**src/rtl/mem_port_arbiter.sv**
```systemverilog
// mem_port_arbiter: shares one memory port between instruction fetch and
// load/store. Fixed data-over-fetch priority with a starvation guard that
// forces a fetch grant after STARVE_LIMIT consecutive data grants. One
// transaction in flight; optional response timeout reports an error.
// Optional feature: define ARB_PERF_CNT_EN to add the per-requester stall
// counters if_stall_cnt / d_stall_cnt.
module mem_port_arbiter #(
  parameter int ADDR_W       = 64,
  parameter int DATA_W       = 64,
  parameter int STARVE_LIMIT = 4,   // 1..15
  parameter int TIMEOUT      = 16   // 0 disables, 1..255
) (
  input  logic              clk,
  input  logic              reset_n,
  // fetch requester
  input  logic              if_req,
  input  logic [ADDR_W-1:0] if_addr,
  output logic              if_gnt,
  output logic              if_rvalid,
  output logic [DATA_W-1:0] if_rdata,
  output logic              if_err,
  // load/store requester
  input  logic              d_req,
  input  logic              d_we,
  input  logic [ADDR_W-1:0] d_addr,
  input  logic [DATA_W-1:0] d_wdata,
  output logic              d_gnt,
  output logic              d_rvalid,
  output logic [DATA_W-1:0] d_rdata,
  output logic              d_err,
  // memory side
  output logic              m_req,
  output logic              m_we,
  output logic [ADDR_W-1:0] m_addr,
  output logic [DATA_W-1:0] m_wdata,
  input  logic              m_ack,
  input  logic [DATA_W-1:0] m_rdata,
  output logic              busy
`ifdef ARB_PERF_CNT_EN
  ,
  output logic [31:0]       if_stall_cnt,
  output logic [31:0]       d_stall_cnt
`endif
);

  typedef enum logic {IDLE = 1'b0, WAIT = 1'b1} state_t;
  typedef enum logic {OWN_IF = 1'b0, OWN_D = 1'b1} owner_t;

  localparam logic [3:0] STARVE_MAX = 4'(STARVE_LIMIT);
  localparam logic [7:0] TMO_LAST   = 8'((TIMEOUT == 0) ? 0 : TIMEOUT - 1);

  state_t              state, state_nxt;
  owner_t              owner;
  logic [3:0]          starve_cnt;
  logic [7:0]          tmo_cnt;
  logic                we_q;
  logic [ADDR_W-1:0]   addr_q;
  logic [DATA_W-1:0]   wdata_q;
  logic                force_if;
  logic                tmo_hit;
  logic                done;

  // Fetch wins only once data has been granted STARVE_LIMIT times in a row.
  assign force_if = if_req && (starve_cnt == STARVE_MAX);
  assign tmo_hit  = (TIMEOUT != 0) && (state == WAIT) && !m_ack && (tmo_cnt == TMO_LAST);
  // A same-cycle m_ack beats the timeout: either way the transaction ends.
  assign done     = (state == WAIT) && (m_ack || tmo_hit);

  // State register.
  always_ff @(posedge clk or negedge reset_n) begin
    if (!reset_n) state <= IDLE;
    else          state <= state_nxt;
  end

  // Arbitration and next state; grants only exist in IDLE.
  always_comb begin
    state_nxt = state;
    if_gnt    = 1'b0;
    d_gnt     = 1'b0;
    case (state)
      IDLE: begin
        d_gnt  = d_req & ~force_if;
        if_gnt = if_req & (~d_req | force_if);
        if (d_gnt || if_gnt) state_nxt = WAIT;
      end
      WAIT: begin
        if (done) state_nxt = IDLE;
      end
      default: state_nxt = IDLE;
    endcase
  end

  // Latch the granted request and its owner; run the timeout counter.
  always_ff @(posedge clk or negedge reset_n) begin
    if (!reset_n) begin
      owner   <= OWN_IF;
      we_q    <= 1'b0;
      addr_q  <= '0;
      wdata_q <= '0;
      tmo_cnt <= '0;
    end else if (d_gnt) begin
      owner   <= OWN_D;
      we_q    <= d_we;
      addr_q  <= d_addr;
      wdata_q <= d_wdata;
      tmo_cnt <= '0;
    end else if (if_gnt) begin
      owner   <= OWN_IF;
      we_q    <= 1'b0;
      addr_q  <= if_addr;
      wdata_q <= '0;
      tmo_cnt <= '0;
    end else if (state == WAIT && !m_ack) begin
      tmo_cnt <= tmo_cnt + 8'd1;
    end
  end

  // Count consecutive data grants that left a pending fetch waiting.
  always_ff @(posedge clk or negedge reset_n) begin
    if (!reset_n)                 starve_cnt <= '0;
    else if (!if_req || if_gnt)   starve_cnt <= '0;
    else if (d_gnt && starve_cnt != STARVE_MAX)
                                  starve_cnt <= starve_cnt + 4'd1;
  end

  // Response pulse to the owner; data/err hold between pulses.
  always_ff @(posedge clk or negedge reset_n) begin
    if (!reset_n) begin
      if_rvalid <= 1'b0;
      if_rdata  <= '0;
      if_err    <= 1'b0;
      d_rvalid  <= 1'b0;
      d_rdata   <= '0;
      d_err     <= 1'b0;
    end else begin
      if_rvalid <= done && (owner == OWN_IF);
      d_rvalid  <= done && (owner == OWN_D);
      if (done && owner == OWN_IF) begin
        if_rdata <= m_ack ? m_rdata : '0;
        if_err   <= ~m_ack;
      end
      if (done && owner == OWN_D) begin
        d_rdata  <= (m_ack && !we_q) ? m_rdata : '0;
        d_err    <= ~m_ack;
      end
    end
  end

  assign m_req   = (state == WAIT);
  assign m_we    = we_q;
  assign m_addr  = addr_q;
  assign m_wdata = wdata_q;
  assign busy    = (state != IDLE);

`ifdef ARB_PERF_CNT_EN
  // Saturating stall counters: cycles with a request pending but not granted.
  always_ff @(posedge clk or negedge reset_n) begin
    if (!reset_n) begin
      if_stall_cnt <= '0;
      d_stall_cnt  <= '0;
    end else begin
      if (if_req && !if_gnt && if_stall_cnt != 32'hFFFF_FFFF)
        if_stall_cnt <= if_stall_cnt + 32'd1;
      if (d_req && !d_gnt && d_stall_cnt != 32'hFFFF_FFFF)
        d_stall_cnt <= d_stall_cnt + 32'd1;
    end
  end
`endif

endmodule

```
**config.mk**
```make
export PLATFORM = asap7
export DESIGN_NAME = mem_port_arbiter
export DESIGN_NICKNAME = d
export VERILOG_FILES = /design/src/rtl/mem_port_arbiter.sv
export SDC_FILE = /design/constraint.sdc
export NUM_CORES = 1
export LEC_CHECK = 0
export BUFFER_PORTS_ARGS = -buffer_cell BUFx4_ASAP7_75t_R
export CAP_MARGIN = 20
export CORE_ASPECT_RATIO = 1.25
export CORE_MARGIN = 2
export CORE_UTILIZATION = 52
export CORNER = WC
export CTS_CLUSTER_DIAMETER = 30
export CTS_CLUSTER_SIZE = 8
export DETAILED_ROUTE_END_ITERATION = 8
export PLACE_DENSITY = 0.91
export SYNTH_ARGS = -nofsm -noshare
export SYNTH_HDL_FRONTEND = slang
export SYNTH_SLANG_ARGS = --single-unit
```
**constraint.sdc**
```tcl
# times in ps, capacitances in fF
create_clock -name clk -period 560 [get_ports clk]
set_clock_uncertainty 20 [all_clocks]
set_input_delay 28 -clock clk [delete_from_list [all_inputs] [get_ports clk]]
set_output_delay 28 -clock clk [all_outputs]
set_load 2 [all_outputs]
```
==> results by group, run 1 <==
Status
  – Run status: complete, but fails checks
  – Violated checks: negative hold slack

Finish
  – Final core area utilization: 87.0%
  – Final cell count without fillers: 2920
  – Layout-stage area growth over the synthesis result: 64.6%
  – Layout cell share with drive strength beyond 1: 57.1%
  – Layout filler cell count: 859
  – Diode count: 0
  – Final nets: 3024

Routing
  – Aggregate routed wire length: 9420 um
  – M3 routed wirelength: 4670 um
  – Vias post-DR: 22000
  – Initial drt markers: 969
  – Detailed-route DRC error count: 0
  – Wl on M2: 2050 um
  – Detailed-routing iteration count for the pre-antenna-repair pass: 6
  – Routed vias/inst: 7.55
  – Total M4 wirelength after detailed routing: 1900 um
  – Post-route antenna net violation count: 0
  – Final routed wire length divided by cell count: 3.23 um

Synth
  – Xor and xnor fraction of the mapped netlist area: 0.340%
  – Flop and latch count out of synthesis: 275
  – Main combinational cell family by area after synthesis: buffers and inverters
  – Cell with the most instances after synthesis: DFFASRHQNx1_ASAP7_75t_R
  – Most instantiated cells after synthesis: DFFASRHQNx1_ASAP7_75t_R (275), INVx1_ASAP7_75t_R (271), BUFx2_ASAP7_75t_R (231)
  – Fraction of post-synthesis cell area in the top cell type by area: 55.2%
  – Post-Syn Instances: 1288
  – Fraction of the mapped netlist area in adder cells: 0%
  – Synth async-reset ratio: 100%
  – Mean instance size in the synthesized netlist: 0.147 um2
  – Post-synthesis compound-gate area fraction: 17.6%
  – Warnings from Yosys: 1
  – Portion of the post-synthesis area used by sequential elements: 55.2%
  – Most area-consuming cells after synthesis: DFFASRHQNx1_ASAP7_75t_R (55%), BUFx2_ASAP7_75t_R (8.9%), AO32x1_ASAP7_75t_R (8.0%)
  – Post-synthesis share of cell area spent on and, or, nand and nor gates: 7.89%
  – Biggest area consumer among synthesized cells: DFFASRHQNx1_ASAP7_75t_R
  – Top FF cell, synth: DFFASRHQNx1_ASAP7_75t_R
  – Number of unique standard cell types used by synthesis: 29
  – Mapped Area: 189 um2

Clock tree
  – CTS tree: built
  – Num CTS Buffers: 40
  – # clock sinks: 275
  – Setup Fix Bufs, Post-CTS: 0
  – CTS clock-pin slew for the worst setup and hold paths: 23 ps
  – Buffer depth of the longest clock path: 3
  – Clock H-tree levels: 2
  – Skew-Pair Late Insertion Delay: 145 ps
  – CTS root buffer: BUFx4_ASAP7_75t_R

Setup path
  – Reg2Reg Setup Slack: 5 ps
  – Critical Path Sink Type: register
  – Depth of the worst register-to-register path: 6
  – Element type at the critical path start: register
  – Peak per-stage delay on the critical path: 122 ps
  – Maximum fanout count along the critical path: 65
  – Arrival time of the worst setup path: 640 ps
  – Required time reported for the critical path endpoint: 644 ps
  – Slowest cell on crit path: DFFASRHQNx1_ASAP7_75t_R
  – FF-to-FF Start: busy
  – Crit path kind: register to register
  – Critical path cell sequence: NAND2x1 > AO31x2 > BUFx3 > OR3x1 > BUFx2 > OA211x2
  – Timing startpoint of the critical path: busy
  – Crit Reg-Reg Endpoint: m_addr[52]
  – Capture point of the worst path: m_addr[52]

Place
  – Cell count after placement: 1980
  – Placer congestion estimate: 0.602
  – Estimated wirelength of the detail-placed design: 4240 um
  – Number of buffer cells added on primary ports: 526

STA
  – Measured slew at the worst slew-check pin: 267 ps
  – Setup Total Neg Slack: 0 ps
  – Slew HR: 16.6%
  – Part of the cycle the worst path needs: 99.2%
  – Final-report setup violation count: 0
  – Fin Hold WS: -48.6 ps
  – Highest attainable clock frequency: 1800 MHz
  – Fin. Hold Viols: 32
  – Clock period minus worst slack: 555 ps
  – Slew Limit Fails: 0

Global route
  – Vias in the first global route: 16100
  – Total Routing Usage GR: 15.2%
  – Congestion Overflow GR: 0
  – Maximum number of pins on one net before global-route repair: 89
  – Global-route wire length before repair: 10100 um

Floorplan
  – Die Span X: 21.0 um
  – I/O pins: 527
  – Die Ht: 25.3 um
  – Placement Rows: 78
  – Effective utilization at floorplan: 52.9%
  – Floorplan core area: 357 um2
  – Die ar.: 532 um2

Pwr
  – Total power consumption of the routed design: 2330 uW
  – Ratio of total power to cell area: 7510 nW/um2
  – VDD IR-drop max: 3.46 mV
  – Leak: 3.33 uW

Hold path
  – Hold depth: 3
  – Worst min-delay path class: input port to register

Run
  – Number of violations of the max-capacitance limit: 0
==> worst min-delay path by stage <==
| stage | slack, ps | start | to |
|---|---|---|---|
| global placement | 30 | reset_n | d_rdata[8] |
| detailed placement | 29 | reset_n | d_rdata[8] |
| floorplan | -20 | reset_n | busy |
| global route | -56 | if_addr[57] | m_addr[57] |
| CTS | -90 | d_wdata[15] | m_wdata[15] |
| finish | -49 | if_addr[26] | m_addr[26] |
==> where the power goes <==
group / leakage [uW] / total (uW) / switching [uW] / internal (uW)
clock network: 0.131 / 356 / 172 / 184
logic: 2.57 / 1200 / 581 / 613
registers: 0.638 / 782 / 86.3 / 695
==> cell usage in the layout, fill, tap and decap left out, types with 3 or more instances in the layout <==
| cell type | count |
|---|---|
| BUFx2_ASAP7_75t_R | 902 |
| BUFx4_ASAP7_75t_R | 530 |
| DFFASRHQNx1_ASAP7_75t_R | 275 |
| TIEHIx1_ASAP7_75t_R | 275 |
| INVx1_ASAP7_75t_R | 271 |
| OR3x1_ASAP7_75t_R | 130 |
| AO32x1_ASAP7_75t_R | 129 |
| OA211x2_ASAP7_75t_R | 65 |
| AO22x1_ASAP7_75t_R | 64 |
| BUFx8_ASAP7_75t_R | 37 |
| BUFx6f_ASAP7_75t_R | 9 |
| AND3x1_ASAP7_75t_R | 8 |
| NAND2x1_ASAP7_75t_R | 8 |
| NOR2x1_ASAP7_75t_R | 7 |
| BUFx3_ASAP7_75t_R | 7 |
| AO21x1_ASAP7_75t_R | 5 |
| AND2x2_ASAP7_75t_R | 4 |
| OA21x2_ASAP7_75t_R | 4 |
| OAI21x1_ASAP7_75t_R | 4 |
| BUFx5_ASAP7_75t_R | 4 |
| AND4x1_ASAP7_75t_R | 3 |
| OR4x1_ASAP7_75t_R | 3 |
| OR2x2_ASAP7_75t_R | 3 |
==> cells by family (layout without fill, tap and decap cells) <==
logic type | after synthesis | count (layout)
AOI/OAI and AO/OA | 276 | 276
and+or+nand+nor | 168 | 168
xor gates and xnor gates | 4 | 4
buffers and inverters | 564 | 1766
DFF | 275 | 275
other | 1 | 275
==> cell type report <==
type,count,area [um2],area share [%]
clock buffers,41,6.81,2.19
clock inverters,3,0.233,0.0751
inverters,273,12.0,3.85
multi-input cells,448,48.7,15.7
flip-flops and latches,275,104,33.6
well taps,156,4.55,1.46
tie cells,275,12.0,3.87
repair buffers,1449,122,39.3
==> metrics by stage <==
| step | instance area [um2] | setup slack [ps] | hold WS, ps |
|---|---|---|---|
| floorplan | 201 | 130 | -20.2 |
| global placement | 238 | 79.7 | 30.0 |
| detailed placement | 238 | 72.7 | 29.1 |
| CTS | 275 | 22.5 | -90.2 |
| global route | 311 | -3.89 | -55.6 |
| finish | 311 | 4.54 | -48.6 |
==> sequential cells by signal, indices dropped and copies added (netlist names) <==
signal / flops
if_err: 1
tmo_cnt: 8
if_rdata: 64
m_we: 1
d_rdata: 64
owner: 1
m_addr: 64
d_err: 1
starve_cnt: 4
if_rvalid: 1
d_rvalid: 1
m_wdata: 64
busy: 1
==> critical path: cells and delay by family (launching register included) <==
| family | cells | cell delay, ps |
|---|---|---|
| flip-flops | 1 | 122 |
| AO/OA/AOI/OAI | 2 | 93 |
| AND/OR/NAND/NOR | 2 | 101 |
| buffers and inverters | 2 | 151 |
==> per-layer routing <==
| layer | global-route usage (%) | share of wire [%] | vias up |
|---|---|---|---|
| M1 | - | - | 6793 |
| M6 | 0 | 0.064 | 10 |
| M2 | 29.1 | 22 | 10900 |
| M3 | 31.0 | 50 | 3643 |
| M4 | 8.71 | 20 | 635 |
| M5 | 6.46 | 8.1 | 14 |
| M7 | 0 | 0.27 | - |
==> what timing repair did <==
item                                   CTS  global route
hold buffers                           408           488
setup endpoints to repair                0             0
endpoints found under the hold margin  497           245
Note: power is estimated with default switching activity, not from simulation.
==> run 2, diff against run 1 <==
==> config.mk (replaced) <==
export PLATFORM = asap7
export DESIGN_NAME = mem_port_arbiter
export DESIGN_NICKNAME = d
export VERILOG_FILES = /design/src/rtl/mem_port_arbiter.sv
export SDC_FILE = /design/constraint.sdc
export NUM_CORES = 1
export LEC_CHECK = 0
export BUFFER_PORTS_ARGS = -buffer_cell BUFx2_ASAP7_75t_R
export CAP_MARGIN = 20
export CORE_ASPECT_RATIO = 1.25
export CORE_MARGIN = 2
export CORE_UTILIZATION = 45
export CORNER = WC
export CTS_CLUSTER_DIAMETER = 30
export CTS_CLUSTER_SIZE = 8
export DETAILED_ROUTE_END_ITERATION = 8
export PLACE_DENSITY = 0.82
export SKIP_LAST_GASP = 1
export SYNTH_ARGS = -nofsm -noshare
export SYNTH_HDL_FRONTEND = slang
export SYNTH_SLANG_ARGS = --single-unit
==> run 2 against run 1 <==
- the flow still finishes with violations (negative hold slack)
- combinational power down 11%
- sequential power down 1%
- fmax up 2.4%
- clock power up 61%
- total power up 3.6%
- critical endpoint is now d_gnt
- largest power group unchanged
==> results by group, run 2 (same netlist as run 1, synthesis figures left out) <==
Status
  – Run status: complete, but fails checks
  – Violated checks: negative hold slack

STA
  – Final-report setup violation count: 0
  – RSZ-0062 raised after global routing: false
  – Fin. Hold Viols: 19
  – Part of the cycle the worst path needs: 96.8%
  – Setup Total Neg Slack: 0 ps
  – Slew Limit Fails: 0
  – Clock period minus worst slack: 542 ps
  – Fin Hold WS: -16.9 ps
  – Slew HR: 19.8%
  – Post-route worst setup slack: 17.7 ps
  – Measured slew at the worst slew-check pin: 257 ps
  – Highest attainable clock frequency: 1840 MHz

Routing
  – Routed vias/inst: 7.05
  – Total M4 wirelength after detailed routing: 1580 um
  – Detailed-routing iteration count for the pre-antenna-repair pass: 4
  – Post-route antenna net violation count: 0
  – Final routed wire length divided by cell count: 2.76 um
  – Aggregate routed wire length: 8080 um
  – M3 routed wirelength: 3960 um
  – Vias post-DR: 20700
  – Detailed-route DRC error count: 0
  – Wl on M2: 1980 um
  – Initial drt markers: 691

Clock tree
  – CTS clock-pin slew for the worst setup and hold paths: 15 ps
  – Clock H-tree levels: 2
  – Buffer depth of the longest clock path: 3
  – Num CTS Buffers: 40
  – CTS root buffer: BUFx8_ASAP7_75t_R
  – CTS tree: built
  – Skew-Pair Late Insertion Delay: 129 ps
  – # clock sinks: 275

Place
  – Number of buffer cells added on primary ports: 526
  – Estimated wirelength of the detail-placed design: 4020 um
  – Placer congestion estimate: 0.595
  – Setup Slack @ Placement: 63.8 ps

Setup path
  – Critical path cell sequence: AND3x1 > AO31x2 > INVx5 > BUFx2
  – Slowest cell on crit path: DFFASRHQNx1_ASAP7_75t_R
  – Peak per-stage delay on the critical path: 131 ps
  – Crit Reg-Reg Endpoint: m_addr[38]
  – Element type at the critical path start: register
  – Capture point of the worst path: d_gnt
  – Critical Path Sink Type: primary output
  – Number of stages on the worst setup path: 4
  – Required time reported for the critical path endpoint: 512 ps
  – Timing startpoint of the critical path: starve_cnt[0]
  – FF-to-FF Start: busy
  – CP Buf/Inv Count: 2
  – Arrival time of the worst setup path: 494 ps
  – Reg2Reg Setup Slack: 18 ps
  – Dominant delay contributor by cell family on the critical path: flip-flops
  – Crit path kind: register to primary output
  – Maximum fanout count along the critical path: 65
  – Depth of the worst register-to-register path: 7

Finish
  – Layout-stage area growth over the synthesis result: 59.7%
  – Final nets: 3024
  – Layout filler cell count: 1227
  – Layout cell share with drive strength beyond 1: 57.1%
  – Final core area utilization: 72.8%
  – Diode count: 0
  – Most used cells in the layout excluding fill and tap cells: BUFx2_ASAP7_75t_R (1430), DFFASRHQNx1_ASAP7_75t_R (275), TIEHIx1_ASAP7_75t_R (275), INVx1_ASAP7_75t_R (271), OR3x1_ASAP7_75t_R (130)
  – Most common library cell in the layout ignoring fill and taps: BUFx2_ASAP7_75t_R

Floorplan
  – Die Ht: 26.9 um
  – I/O pins: 527
  – Floorplan core area: 414 um2
  – Placement Rows: 84
  – Die ar.: 600 um2
  – Die Span X: 22.3 um
  – Effective utilization at floorplan: 45.6%

Pwr
  – Part of the total power dissipated in the clock network: 23.7%
  – Internal power component: 1580 uW
  – Ratio of total power to cell area: 8020 nW/um2
  – Power share of the combinational group: 44.3%
  – Switching power: 838 uW
  – VDD IR-drop max: 2.89 mV
  – Sequential share of power: 32.0%
  – Leak: 3.02 uW
  – Share of total power consumed by net switching: 34.7%

Hold path
  – Hold depth: 4
  – Startpoint of the most critical hold path: if_addr[35]
  – Worst min-delay path class: input port to register

Run
  – Number of violations of the max-capacitance limit: 0

Global route
  – Vias in the first global route: 16000
  – Maximum number of pins on one net before global-route repair: 74
  – Total Routing Usage GR: 12.5%
  – Global-route wire length before repair: 9560 um
  – Congestion Overflow GR: 0
-- run 2: stage by stage --
step                cells  total power, uW  area (um2)
floorplan            1562             1400         201
global placement     1990             1550         223
detailed placement   1990             1560         223
CTS                  2443             2240         266
global route         2932             2470         301
finish               2932             2420         301
-- run 2: per-layer routing --
metal,part of all wire [%],global-route usage [%],up-vias
M1,-,-,6793
M2,24,23.8,10300
M3,49,24.8,3003
M4,20,7.52,520
M5,6.8,5.36,14
M6,0.099,0,6
M7,0.099,0,-
-- run 2: power by group through the flow --
stage	registers (uW)	logic [uW]	clock network, uW
5_1_grt	779	1100	591
3_5_place_dp	764	797	0
2_1_floorplan	754	649	0
4_1_cts	757	914	567
3_3_place_gp	760	788	0
6_report	773	1070	573
-- run 2: tightest hold or removal path, delay by kind of cell --
kind / cells / cell delay, ps
and+or+nand+nor: 1 / 20
AOI/OAI and AO/OA: 1 / 32
buffers and inverters: 2 / 45
-- run 2: what timing repair did --
action,4_1_cts,5_1_grt
hold buffers,408,489
setup buffers,1,0
setup endpoints to repair,1,1
hold endpoints to repair,344,234
cloned,0,0
pin swaps,0,0
-- run 2: cell type report --
cell class	instances	area (um2)	share of cell area, %
Clock buffer	41	12.4	4.12
Clock inverter	3	0.379	0.126
Inverter	273	12.0	3.99
Multi-Input combinational cell	448	48.7	16.2
Sequential cell	275	104	34.6
Tap cell	168	4.90	1.63
Tie cell	275	12.0	3.99
Timing Repair Buffer	1449	107	35.4
-- run 2: worst min path at each step --
| stage | to | slack, ps |
|---|---|---|
| 2_1_floorplan | busy | -20 |
| 3_3_place_gp | d_rdata[17] | 38 |
| 3_5_place_dp | d_rdata[21] | 39 |
| 4_1_cts | m_wdata[41] | -86 |
| 5_1_grt | m_addr[59] | -23 |
| 6_report | m_addr[35] | -17 |
==> run 3, diff against run 2 <==
==> constraint.sdc (replaced) <==
# times in ps, capacitances in fF
create_clock -name clk -period 560 [get_ports clk]
set_clock_uncertainty 20 [all_clocks]
set_input_delay 56 -clock clk [delete_from_list [all_inputs] [get_ports clk]]
set_output_delay 56 -clock clk [all_outputs]
set_load 2 [all_outputs]
==> run 3 against run 2 <==
- the run now ends clean
- largest cell class is now sequential cells
- fmax about the same
- sequential power decreased by 0.9%
- sequential share of layout area increased by 2.4 points
- largest power group unchanged
==> results by group, run 3 (same netlist as run 1, synthesis figures left out) <==
Status
  – Run status: complete, no violations

Floorplan
  – I/O pins: 527
  – Die Ht: 26.9 um
  – Die Span X: 22.3 um
  – Placement Rows: 84
  – Effective utilization at floorplan: 45.6%
  – Floorplan core area: 414 um2
  – Die ar.: 600 um2

Clock tree
  – Buffer depth of the longest clock path: 3
  – CTS clock-pin slew for the worst setup and hold paths: 15 ps
  – CTS tree: built
  – # clock sinks: 275
  – CTS root buffer: BUFx8_ASAP7_75t_R
  – Num CTS Buffers: 40
  – Skew-Pair Late Insertion Delay: 130 ps
  – Clock H-tree levels: 2

Setup path
  – Arrival time of the worst setup path: 466 ps
  – Critical Path Sink Type: primary output
  – Required time reported for the critical path endpoint: 484 ps
  – Element type at the critical path start: register
  – Maximum fanout count along the critical path: 65
  – Crit path kind: register to primary output

Global route
  – Global-route wire length before repair: 9580 um
  – Congestion Overflow GR: 0
  – Most Crowded Layer GR: M3
  – Grt M2 use: 23.7%
  – Total Routing Usage GR: 12.5%
  – Maximum number of pins on one net before global-route repair: 69
  – M3 Resource Use GR: 24.8%
  – Vias in the first global route: 16000
  – M4 layer usage reported by global route: 7.58%

Routing
  – Detailed-routing iteration count for the pre-antenna-repair pass: 4
  – Post-route antenna net violation count: 0
  – Routed vias/inst: 7.02
  – Detailed-route DRC error count: 0
  – Vias post-DR: 18600
  – Final routed wire length divided by cell count: 2.68 um
  – Initial drt markers: 670
  – Aggregate routed wire length: 7130 um

Place
  – Placer congestion estimate: 0.594
  – Estimated wirelength of the detail-placed design: 4000 um
  – Number of buffer cells added on primary ports: 526

Finish
  – Most common library cell in the layout ignoring fill and taps: BUFx2_ASAP7_75t_R
  – Area used by multi-input combinational logic: 48.7 um2
  – Layout cell share with drive strength beyond 1: 52.3%
  – Layout filler cell count: 1386
  – Most used cells in the layout excluding fill and tap cells: BUFx2_ASAP7_75t_R (1152), DFFASRHQNx1_ASAP7_75t_R (275), TIEHIx1_ASAP7_75t_R (275), INVx1_ASAP7_75t_R (271), OR3x1_ASAP7_75t_R (130)
  – Diode count: 0
  – Sequential cell area: 104 um2
  – Final nets: 2748
  – Layout-stage area growth over the synthesis result: 49.3%

STA
  – Measured slew at the worst slew-check pin: 251 ps
  – Part of the cycle the worst path needs: 96.8%
  – Setup Total Neg Slack: 0 ps
  – Highest attainable clock frequency: 1840 MHz
  – RSZ-0062 raised after global routing: false
  – Clock period minus worst slack: 542 ps
  – Slew HR: 21.7%
  – Fin. Hold Viols: 0
  – Fin Hold WS: 1.96 ps
  – Final-report setup violation count: 0
  – Slew Limit Fails: 0

Pwr
  – Power share of the combinational group: 43.2%
  – Ratio of total power to cell area: 8400 nW/um2
  – Leak: 2.75 uW
  – Switching power: 801 uW
  – VDD IR-drop max: 2.77 mV
  – Part of the total power dissipated in the clock network: 24.4%
  – Internal power component: 1560 uW
  – Share of total power consumed by net switching: 33.8%
  – Sequential share of power: 32.4%

Hold path
  – Worst min-delay path class: input port to register

Run
  – Number of violations of the max-capacitance limit: 0
## run 3: metrics by stage
stage	cells	worst slack [ps]	cell area (um2)	power, uW	util [%]
6_report	2656	17.7	282	2370	68.1
5_1_grt	2656	0.459	282	2430	68.1
4_1_cts	2448	4.80	267	2250	64.4
3_5_place_dp	1994	70.4	223	1560	54.0
3_3_place_gp	1994	73.5	223	1550	54.0
2_1_floorplan	1562	130	201	1400	-
## run 3: final cells by class
type | instances | share of cell area [%]
clock buffers | 42 | 4.52
repair buffers | 1173 | 30.7
inverters | 273 | 4.26
well taps | 168 | 1.74
tie cells | 275 | 4.27
multi-input cells | 448 | 17.3
clock inverters | 2 | 0.166
flip-flops and latches | 275 | 37.0
## run 3: worst paths after layout
check                                    from           end  slack (ps)  depth (start not counted)
worst max register to register           busy   m_wdata[50]          18                          5
max in group asynchronous             reset_n     m_addr[6]         434                          4
worst max-delay path            starve_cnt[3]         d_gnt          18                          4
min in group asynchronous             reset_n    m_addr[14]          16                          4
worst min-delay path              m_rdata[14]  if_rdata[14]           2                          4
worst min register to register          d_err         d_err          69                          1
## run 3: power by group through the flow
stage	Clock [uW]	Sequential, uW	Combinational, uW
after floorplan	0	754	649
after global placement	0	760	789
after detailed placement	0	763	798
after CTS	574	756	916
after global routing	595	773	1060
final	578	766	1020
## run 3: layer usage
layer  up-vias  wire length (um)
M1        6241                 -
M2        9397              1830
M3        2531              3430
M4         458              1380
M5          10               488
M6           2                 4
M7           -                 0
## run 3: critical path, stage by stage (launching register included)
cell                     delay [ps]
DFFASRHQNx1_ASAP7_75t_R         109
AND3x1_ASAP7_75t_R               37
AO31x2_ASAP7_75t_R               40
INVx5_ASAP7_75t_R                52
BUFx2_ASAP7_75t_R                66
## run 3: timing repair
action / CTS / global route
setup endpoints to repair: 1 / 1
endpoints found under the hold margin: 332 / 108
setup buffers: 1 / 1
hold buffers: 409 / 207
